## src/rtl/jacobi_pkg.sv

```systemverilog
// Shared types and helpers for the Jacobi sweep controller and its off-diagonal scanner.
package jacobi_pkg;

  localparam int WIDTH     = 16;
  localparam int FRAC_BITS = 13;
  localparam int N_STOCKS  = 4;
  localparam int IDX_W     = $clog2(N_STOCKS);
  localparam int PAIR_W    = $clog2(WIDTH);

  localparam logic [WIDTH-1:0] ONE = WIDTH'(1) << FRAC_BITS;

  typedef logic [WIDTH-1:0] elem_t;
  typedef elem_t [N_STOCKS-1:0][N_STOCKS-1:0] mat_t;

  typedef enum logic [2:0] {
    IDLE,
    LOAD,
    ISSUE,
    WAIT,
    CHECK,
    DONE
  } sweep_state_t;

  // Magnitude of a signed element; the most negative code saturates to max positive.
  function automatic elem_t abs_sat(input elem_t x);
    if (x == {1'b1, {(WIDTH-1){1'b0}}}) return {1'b0, {(WIDTH-1){1'b1}}};
    else if (x[WIDTH-1])                return -x;
    else                                return x;
  endfunction

  function automatic mat_t identity();
    mat_t m;
    m = '0;
    for (int k = 0; k < N_STOCKS; k++) m[k][k] = ONE;
    return m;
  endfunction

endpackage

```

## src/rtl/offdiag_max_scan.sv

```systemverilog
// Sequential max-|a| scanner: walks all N*N entries one per cycle, ignoring the diagonal.
module offdiag_max_scan
  import jacobi_pkg::*;
(
  input  logic  clk,
  input  logic  rst_n,
  input  logic  scan_start,
  input  mat_t  mat,
  output logic  scan_done,
  output elem_t max_abs
);

  localparam logic [IDX_W-1:0] LAST = IDX_W'(N_STOCKS - 1);

  logic             active;
  logic [IDX_W-1:0] row, col;
  elem_t            cur;

  assign cur = abs_sat(mat[row][col]);

  always_ff @(posedge clk or negedge rst_n) begin
    if (!rst_n) begin
      active    <= 1'b0;
      row       <= '0;
      col       <= '0;
      max_abs   <= '0;
      scan_done <= 1'b0;
    end else begin
      scan_done <= 1'b0;
      if (scan_start) begin
        active  <= 1'b1;
        row     <= '0;
        col     <= '0;
        max_abs <= '0;
      end else if (active) begin
        if (row != col && cur > max_abs) max_abs <= cur;
        if (col == LAST) begin
          col <= '0;
          if (row == LAST) begin
            active    <= 1'b0;
            scan_done <= 1'b1;
          end else begin
            row <= row + 1'b1;
          end
        end else begin
          col <= col + 1'b1;
        end
      end
    end
  end

endmodule

```

## src/rtl/jacobi_sweep_ctrl.sv

```systemverilog
// Cyclic Jacobi sweep controller driving an external rotation engine.
// Optional JACOBI_SKIP_SMALL_EN: pairs whose pivot is already within TOL are skipped without a request.
module jacobi_sweep_ctrl
  import jacobi_pkg::*;
#(
  parameter int MAX_SWEEPS = 8,
  parameter int TOL        = 16
) (
  input  logic                            clk,
  input  logic                            rst_n,
  input  logic                            start,
  input  mat_t                            a_in,
  output logic                            busy,
  output logic                            done,
  output logic                            converged,
  output logic [$clog2(MAX_SWEEPS+1)-1:0] sweeps,
  output mat_t                            a_out,
  output mat_t                            v_out,
  output logic                            rot_valid,
  output logic [PAIR_W-1:0]               rot_i,
  output logic [PAIR_W-1:0]               rot_j,
  output mat_t                            rot_diag,
  output mat_t                            rot_q,
  input  logic                            rot_done,
  input  mat_t                            rot_diag_res,
  input  mat_t                            rot_q_res
);

  localparam int               SW_W   = $clog2(MAX_SWEEPS + 1);
  localparam logic [IDX_W-1:0] LAST_J = IDX_W'(N_STOCKS - 1);
  localparam logic [IDX_W-1:0] LAST_I = IDX_W'(N_STOCKS - 2);
  localparam elem_t            TOL_E  = WIDTH'(TOL);

  sweep_state_t     state, state_d;
  mat_t             a_q, v_q;
  logic [IDX_W-1:0] pi, pj;
  logic             last_pair, skip;
  logic             accept, take_res, advance, set_first, end_sweep, finish, conv_d;
  logic             scan_done;
  elem_t            max_abs;

  assign last_pair = (pi == LAST_I) && (pj == LAST_J);

`ifdef JACOBI_SKIP_SMALL_EN
  assign skip = (abs_sat(a_q[pi][pj]) <= TOL_E);
`else
  assign skip = 1'b0;
`endif

  // NOTE: sequential state uses non-blocking assignments so every register samples pre-edge values.
  always_ff @(posedge clk or negedge rst_n) begin
    if (!rst_n) state <= IDLE;
    else        state <= state_d;
  end

  // NOTE: every signal driven here gets a default first, so no path can infer a latch.
  always_comb begin
    state_d   = state;
    accept    = 1'b0;
    take_res  = 1'b0;
    advance   = 1'b0;
    set_first = 1'b0;
    end_sweep = 1'b0;
    finish    = 1'b0;
    conv_d    = 1'b0;
    rot_valid = 1'b0;
    unique case (state)
      IDLE: if (start) begin
        accept  = 1'b1;
        state_d = LOAD;
      end
      LOAD: begin
        set_first = 1'b1;
        state_d   = ISSUE;
      end
      ISSUE: begin
        if (skip) begin
          if (last_pair) begin
            end_sweep = 1'b1;
            state_d   = CHECK;
          end else begin
            advance = 1'b1;
          end
        end else begin
          rot_valid = 1'b1;
          state_d   = WAIT;
        end
      end
      WAIT: if (rot_done) begin
        take_res = 1'b1;
        if (last_pair) begin
          end_sweep = 1'b1;
          state_d   = CHECK;
        end else begin
          advance = 1'b1;
          state_d = ISSUE;
        end
      end
      CHECK: if (scan_done) begin
        if (max_abs <= TOL_E) begin
          conv_d  = 1'b1;
          finish  = 1'b1;
          state_d = DONE;
        end else if (sweeps == SW_W'(MAX_SWEEPS)) begin
          finish  = 1'b1;
          state_d = DONE;
        end else begin
          set_first = 1'b1;
          state_d   = ISSUE;
        end
      end
      DONE:    state_d = IDLE;
      default: state_d = IDLE;
    endcase
  end

  // NOTE: the matrix registers are reset too, because they are visible on outputs with defined reset values.
  always_ff @(posedge clk or negedge rst_n) begin
    if (!rst_n) begin
      a_q       <= '0;
      v_q       <= '0;
      pi        <= '0;
      pj        <= '0;
      sweeps    <= '0;
      converged <= 1'b0;
      a_out     <= '0;
      v_out     <= '0;
    end else begin
      if (accept) begin
        a_q       <= a_in;
        v_q       <= identity();
        sweeps    <= '0;
        converged <= 1'b0;
      end
      if (take_res) begin
        a_q <= rot_diag_res;
        v_q <= rot_q_res;
      end
      if (set_first) begin
        pi <= '0;
        pj <= IDX_W'(1);
      end else if (advance) begin
        if (pj == LAST_J) begin
          pi <= pi + 1'b1;
          pj <= pi + IDX_W'(2);
        end else begin
          pj <= pj + 1'b1;
        end
      end
      if (end_sweep) sweeps <= sweeps + 1'b1;
      if (finish) begin
        a_out     <= a_q;
        v_out     <= v_q;
        converged <= conv_d;
      end
    end
  end

  offdiag_max_scan u_scan (
    .clk        (clk),
    .rst_n      (rst_n),
    .scan_start (end_sweep),
    .mat        (a_q),
    .scan_done  (scan_done),
    .max_abs    (max_abs)
  );

  assign busy     = (state != IDLE);
  assign done     = (state == DONE);
  assign rot_i    = PAIR_W'(pi);
  assign rot_j    = PAIR_W'(pj);
  assign rot_diag = a_q;
  assign rot_q    = v_q;

endmodule

```

## config.mk

```make
export PLATFORM = asap7
export DESIGN_NAME = jacobi_sweep_ctrl
export DESIGN_NICKNAME = d
export VERILOG_FILES = /design/src/rtl/jacobi_pkg.sv /design/src/rtl/offdiag_max_scan.sv /design/src/rtl/jacobi_sweep_ctrl.sv
export SDC_FILE = /design/constraint.sdc
export NUM_CORES = 2
export LEC_CHECK = 0
export ABC_CLOCK_PERIOD_IN_PS = 430
export BUFFER_PORTS_ARGS = -buffer_cell BUFx2_ASAP7_75t_R
export CAP_MARGIN = 20
export CORE_AREA = 1 1 60.4 60.6
export CORNER = BC
export DETAILED_ROUTE_END_ITERATION = 8
export DIE_AREA = 0 0 61.4 61.6
export PLACE_DENSITY = 0.43
export REMOVE_ABC_BUFFERS = 1
export SYNTH_ARGS = -nofsm -noshare
export SYNTH_HDL_FRONTEND = slang
export SYNTH_SLANG_ARGS = --single-unit
```

## constraint.sdc

```tcl
# times in ps, capacitances in fF
create_clock -name clk -period 430 [get_ports clk]
set_input_delay 86 -clock clk [delete_from_list [all_inputs] [get_ports clk]]
set_output_delay 86 -clock clk [all_outputs]
set_load 0.5 [all_outputs]
```

======== Word-level counts from Yosys, hierarchy flattened ========
Cells that the tools add are included.
cells by class
  divide/modulo/power cells ............... 0
  equal/unequal tests ..................... 16
  bitwise gates (word level) .............. 0
  $lt $le $gt $ge ......................... 4
  shift operators ......................... 0
  reductions and logical operators ........ 16
  $add $sub $neg .......................... 7
  mux-type cells .......................... 67
  $mul .................................... 0
operators by type and width
  operator                                                                number
  256-bit two-way mux                                                     4
  64-bit binary-select mux with 2-bit select                              1
  16-bit two-way mux                                                      6
  64-bit two-way mux                                                      1
  16-bit binary-select mux with 2-bit select                              1
  1-bit two-way mux                                                       31
  2-bit two-way mux                                                       13
  3-bit two-way mux                                                       6
  16-bit equality test, second input constant                             1
  16-bit > comparator                                                     1
  16-bit by 5-bit <= comparator with 1-bit output, second input constant  1
  16-bit negator                                                          1
  2-bit nonzero test                                                      8
  3-bit case mux with 5 select lines                                      1
  2-bit by 1-bit adder with 2-bit output, second input constant           4
  2-bit equality test, second input constant                              4
  4-bit two-way mux                                                       2
  3-bit by 2-bit equality test with 1-bit output, second input constant   2
  3-bit equality test, second input constant                              2
  2-bit by 3-bit < comparator with 1-bit output, second input constant    2
  2-bit inequality test, second input constant                            3
  3-bit AND reduction                                                     2
  4-bit by 1-bit adder with 4-bit output, second input constant           1
  4-bit equality test, second input constant                              1
  9 further kinds                                                         11
storage, ports and cells
  latch bits .............................. 0
  memories ................................ 0
  RAM bits ................................ 0
  word-level logic and storage cells ...... 184
  bits in read-only memories .............. 0
  flip-flop bits (word level) ............. 1,058
  input bits .............................. 772
  output and inout port bits .............. 1,040

======== Depth between registers and ports, before layout ========
  depth after elaboration ................. 12
  mapped depth ............................ 21
  gate-level depth less buffers ........... 14

======== By module ========
A second synthesis with hierarchy kept.
second synthesis, totals
  cells, all modules ...................... 5,506
  area, all modules ....................... 786.212 µm²
modules (own cells, without submodules)
  module             sequential area each (µm²)  cells each  area an instance (µm²)  times used
  jacobi_sweep_ctrl  392.727                     4,834       713.691                 1
  offdiag_max_scan   7.961                       672         72.521                  1

======== Worst setup path before layout ========
No wires, ideal clock.
  kind .................................... reg2reg
  start ................................... register u_scan.row[1]
  end ..................................... register u_scan.max_abs[0]
  setup slack ............................. -16.0 ps
  buffers on the path ..................... 5
  cell stages (with the launch flop) ...... 20
  required time ........................... 415.2 ps
  data arrival time ....................... 431.2 ps
  library setup time ...................... 14.8 ps
  period minus slack after synthesis ...... 446.0 ps
  cells stage by stage .................... DFFASRHQNx1 INVx2 BUFx3 BUFx2 OA211x2 OAI21x1 OA211x2 BUFx3 AND4x2 BUFx6f AND4x1 NOR3x1 OR4x1 OA211x2 NAND2x2 NOR3x2 AO21x2 NAND2x2 BUFx4f OA211x2
between the ends
  longest elaborated chain between the ends .. 11
  elaborated cells on any way between the ends .. 16
  those cells by class .................... add/sub (1); order compare (1); eq/ne (2); mux (9); reduce/logical (3)
ends and longest elaborated chain
  item                                        RTL line                RTL
  from (decl)                                 offdiag_max_scan.sv:16  logic [IDX_W-1:0] row, col;
  from (signal assigned)                      offdiag_max_scan.sv:43  row <= row + 1'b1;
  64-bit binary-select mux with 2-bit select  offdiag_max_scan.sv:19  assign cur = abs_sat(mat[row][col]);
  64-bit two-way mux (not written as such)    offdiag_max_scan.sv:19
  16-bit binary-select mux with 2-bit select  offdiag_max_scan.sv:19
  16-bit two-way mux (not written as such)    offdiag_max_scan.sv:19
  16-bit negator                              jacobi_pkg.sv:27        else if (x[WIDTH-1]) return -x;
  16-bit two-way mux                          jacobi_pkg.sv:27
  16-bit two-way mux                          jacobi_pkg.sv:26        if (x == {1'b1, {(WIDTH-1){1'b0}}}) return {1'b0, {(WIDTH-1){1'b1}}};
  16-bit > comparator                         offdiag_max_scan.sv:36  if (row != col && cur > max_abs) max_abs <= cur;
  1-bit logical AND                           offdiag_max_scan.sv:36
  2-bit nonzero test (no source line)         n/a
  2-bit AND reduction (no source line)        n/a
  to (signal assigned)                        offdiag_max_scan.sv:36
  to (decl)                                   offdiag_max_scan.sv:10  output elem_t max_abs
Several ways; a longest one is shown, not always the timed one. The select of a mux whose other input is x is not followed.
A chain may end at the register's enable or synchronous reset.

======== Worst setup path in the final report ========
  start ................................... register u_scan.row[0]
  end ..................................... register u_scan.max_abs[1]
The elaborated chain is that of the path after synthesis.

==> impl_metrics.py <==
metrics = {
    "run_status": {
        "status": "finished with violations",
        "violations": "slew limit, setup timing",
    },
    "synthesis": {
        "netlist_instances": 5459,
        "ys_ff_latch": 1057,
        "ys_top_cells_by_area": "DFFASRHQNx1, INVx1, OA21x2, OR3x1, OA211x2",
        "yosysUniqueCellTypes": 50,
        "yosysSeqAreaShare": 0.524,
        "synth_area_sq_um": 765,
        "synth_area_leader_cell": "DFFASRHQNx1",
        "async_reset_ff_frac": 1.00,
        "synth_top_flop_cell": "DFFASRHQNx1",
        "avgSynthCellArea_sq_um": 0.140,
        "ys.warnings.count": 1,
        "synth_top_cell_area_share": 0.524,
    },
    "clocking": {
        "clk_latency_ps": 94,
        "cts.sinks": 1057,
        "clock_tree.root_cell": "BUFx16f",
        "cts_buffer_depth": 3,
        "cts_buffers": 59,
        "path_clk_slew_ps": 16,
        "htreeDepth": 2,
        "cts_tree": "built",
    },
    "power_and_ir_drop": {
        "p_clk_frac": 0.206,
        "p_sw_mw": 7.16,
        "power.density_nw_per_um2": 17300,
        "p_total_mw": 17.4,
        "share_seq_of_total_power": 0.293,
        "total_leakage_power_nw": 513,
        "p_int_mw": 10.3,
        "p_sw_frac": 0.411,
        "pwr-share-comb": 0.501,
        "peakVddDrop_mv": 9.65,
    },
    "sta": {
        "finClkSkew_ps": 16.6,
        "rsz0062_at_grt": "yes",
        "finalCritPeriodShare": 1.06,
        "tightest_slew_ps": 330,
        "drv_slew": 26,
        "setup_ws_ps": -26.5,
        "finalCriticalPeriod_ps": 457,
        "setup_violations": 15,
        "hold_viol": 0,
        "relSlewSlack": -0.0305,
        "fmax_mhz": 2190,
    },
    "die": {
        "die_h_microns": 61.6,
        "rows": 220,
        "ios": 1812,
        "die_w_microns": 61.4,
        "core-area_sq_um": 3530,
        "die-area_sq_um": 3780,
        "initial_utilization": 0.217,
    },
    "job": {
        "maxCapViolations": 0,
    },
    "global_routing": {
        "overflow": 0,
        "grt_max_degree": 104,
        "grt_usage": 0.117,
        "first_global_vias": 59100,
        "grt_pass1_wl_microns": 50400,
    },
    "critical_path": {
        "cp_max_fo": 20,
        "worstPathRequired_ps": 496,
        "endpoint_kind": "register",
        "path_class": "reg -> reg",
        "worstPathArrival_ps": 523,
        "start_kind": "register",
    },
    "place": {
        "port_buffers": 1807,
        "hpwlAfterDp_microns": 31400,
        "routabilityCongestion": 0.641,
        "post-place-ws_ps": -17.8,
    },
    "route": {
        "wire_per_inst_microns": 4.26,
        "drc": 0,
        "drt_iter0_markers": 1615,
        "wl_microns": 38800,
        "ant_nets": 0,
        "routed_via_density": 7.52,
        "dr.pass1.iters": 4,
        "dr_total_vias": 68500,
    },
    "hold_path": {
        "hold_path_class": "in -> reg",
    },
    "finish": {
        "layout.nets": 9164,
        "fin_util": 0.285,
        "layout-drive-gt1-share": 0.399,
        "multi_input_area_sq_um": 274,
        "regArea_sq_um": 401,
        "n_antenna_cell": 0,
        "syn_to_final_growth_pct": 31.4,
        "fill_cells": 16800,
    },
}
==> path summary, 6_finish.rpt <==
path	start	slack, ps	to	cells past startpoint
max reg2reg	u_scan.row[0]	-27	u_scan.max_abs[1]	19
min	rot_q_res[194]	12	rot_q[194]	2
min reg2reg	rot_diag[92]	39	rot_diag[92]	1
max in group asynchronous	rst_n	192	rot_diag[170]	5
max	u_scan.row[0]	-27	u_scan.max_abs[1]	19
min in group asynchronous	rst_n	24	v_out[42]	3
==> worst max-delay path: stages, from the launching register on <==
cell and delay, ps:
DFFASRHQNx1 46, BUFx3 24, BUFx12f 18, BUFx12f 21, NAND2x1 7, OA211x2 26
OA33x2 29, AND3x1 20, BUFx3 19, NOR2x1 8, AND5x1 34, OAI21x1 9
AND3x4 23, XNOR2x1 14, OR4x1 34, NOR3x2 15, AO21x2 25, BUFx4f 19
AO21x1 14, OA211x2 19
==> power by group through the flow <==
stage               Sequential (mW)  Combinational (mW)  Clock (mW)
global placement               5.21                8.54           0
finish                         5.10                8.72        3.60
detailed placement             5.21                8.56           0
floorplan                      4.86                5.32           0
global route                   5.17                9.15        3.75
CTS                            5.13                8.77        3.65
==> per-stage QoR <==
step | cells | hold slack [ps] | setup TNS (ps) | cell area [sq um]
floorplan | 6086 | 38.0 | -1521460 | 778
global placement | 8797 | 38.9 | -205 | 955
detailed placement | 8797 | 39.3 | -237 | 955
CTS | 9099 | 0.0373 | -244 | 1000
global route | 9103 | 4.12 | -416 | 1000
finish | 9103 | 11.6 | -338 | 1000
==> final cells by class <==
| type | count | share of cell area |
|---|---|---|
| sequential | 1057 | 0.399 |
| clock inverter | 26 | 0.00380 |
| tap | 662 | 0.0192 |
| multi-input combinational | 2657 | 0.273 |
| timing repair buffer | 2244 | 0.172 |
| inverter | 1312 | 0.0572 |
| clock buffer | 84 | 0.0295 |
| tie | 1061 | 0.0462 |
==> state kept, by name (all words and copies together), names as in the netlist <==
register and count:
converged 1, u_scan.col 2, u_scan.max_abs 15, rot_diag 256, pj 2, u_scan.row 2
u_scan.scan_done 1, a_out 256, sweeps 4, rot_q 256, pi 2, state 3
v_out 256, u_scan.active 1
==> cells in the mapped netlist, drive strengths merged (2+ instances only) <==
cell type / instances
XOR2: 4
AND4: 12
OA211: 365
OA22: 5
AO21: 77
AO22: 5
AOI21: 266
AO31: 3
OAI21: 20
OR3: 547
INV: 1312
OA33: 2
OR4: 8
MAJ: 3
DFFASRHQN: 1057
OR2: 19
OA21: 525
AO211: 9
XNOR2: 15
AOI211: 6
NAND2: 380
AO221: 7
AND2: 47
AND5: 2
NOR2: 27
NAND3: 2
AND3: 27
AOI22: 3
AO32: 261
NOR3: 5
BUF: 432
==> placed cells by master, fill, tap and decap left out, drive strengths merged, types with 3 or more instances in the layout <==
cell | synthesis | layout
DFFASRHQN | 1057 | 1057
AOI22 | 3 | 3
OR2 | 19 | 19
AND2 | 47 | 47
NOR2 | 27 | 27
AO32 | 261 | 261
BUF | 432 | 2328
OA21 | 525 | 525
AOI211 | 6 | 6
OA211 | 365 | 365
OR3 | 547 | 547
CKINVDC | 0 | 6
AO31 | 3 | 3
OR4 | 8 | 8
AOI21 | 266 | 266
AO21 | 77 | 77
MAJ | 3 | 3
OAI21 | 20 | 20
AO22 | 5 | 5
AO221 | 7 | 7
XNOR2 | 15 | 15
NAND2 | 380 | 381
AO211 | 9 | 9
AND4 | 12 | 12
AND3 | 27 | 27
OA22 | 5 | 5
XOR2 | 4 | 4
TIEHI | 1 | 1057
NOR3 | 5 | 5
TIELO | 1 | 4
INV | 1312 | 1332
==> cells by family (layout without fill, tap and decap cells) <==
family | Yosys count | after routing | share of synthesized area
AND/OR/NAND/NOR | 1076 | 1077 | 0.125
XOR/XNOR | 19 | 19 | 0.00400
adder cells (fa/ha/maj) | 3 | 3 | 0.000515
AO/OA/AOI/OAI | 1558 | 1558 | 0.228
other | 2 | 1061 | 0.000114
flip-flops | 1057 | 1057 | 0.524
buffers and inverters | 1744 | 3666 | 0.119
==> timing repair <==
action	CTS	global route
cloned	4	0
hold buffers	175	0
pin swaps	20	11
setup endpoints to repair	15	15
gates resized for setup	20	6
endpoints found under the hold margin	173	0
setup buffers	13	2
==> routing by layer <==
metal,track usage,wire length [microns],vias up
M3,0.246,19000,5207
M2,0.227,12500,39500
M7,0,0,-
M4,0.0627,5060,1164
M5,0.0372,2150,32
M1,-,-,22600
M6,0,12,0
Power figures use the tool's default switching activity.
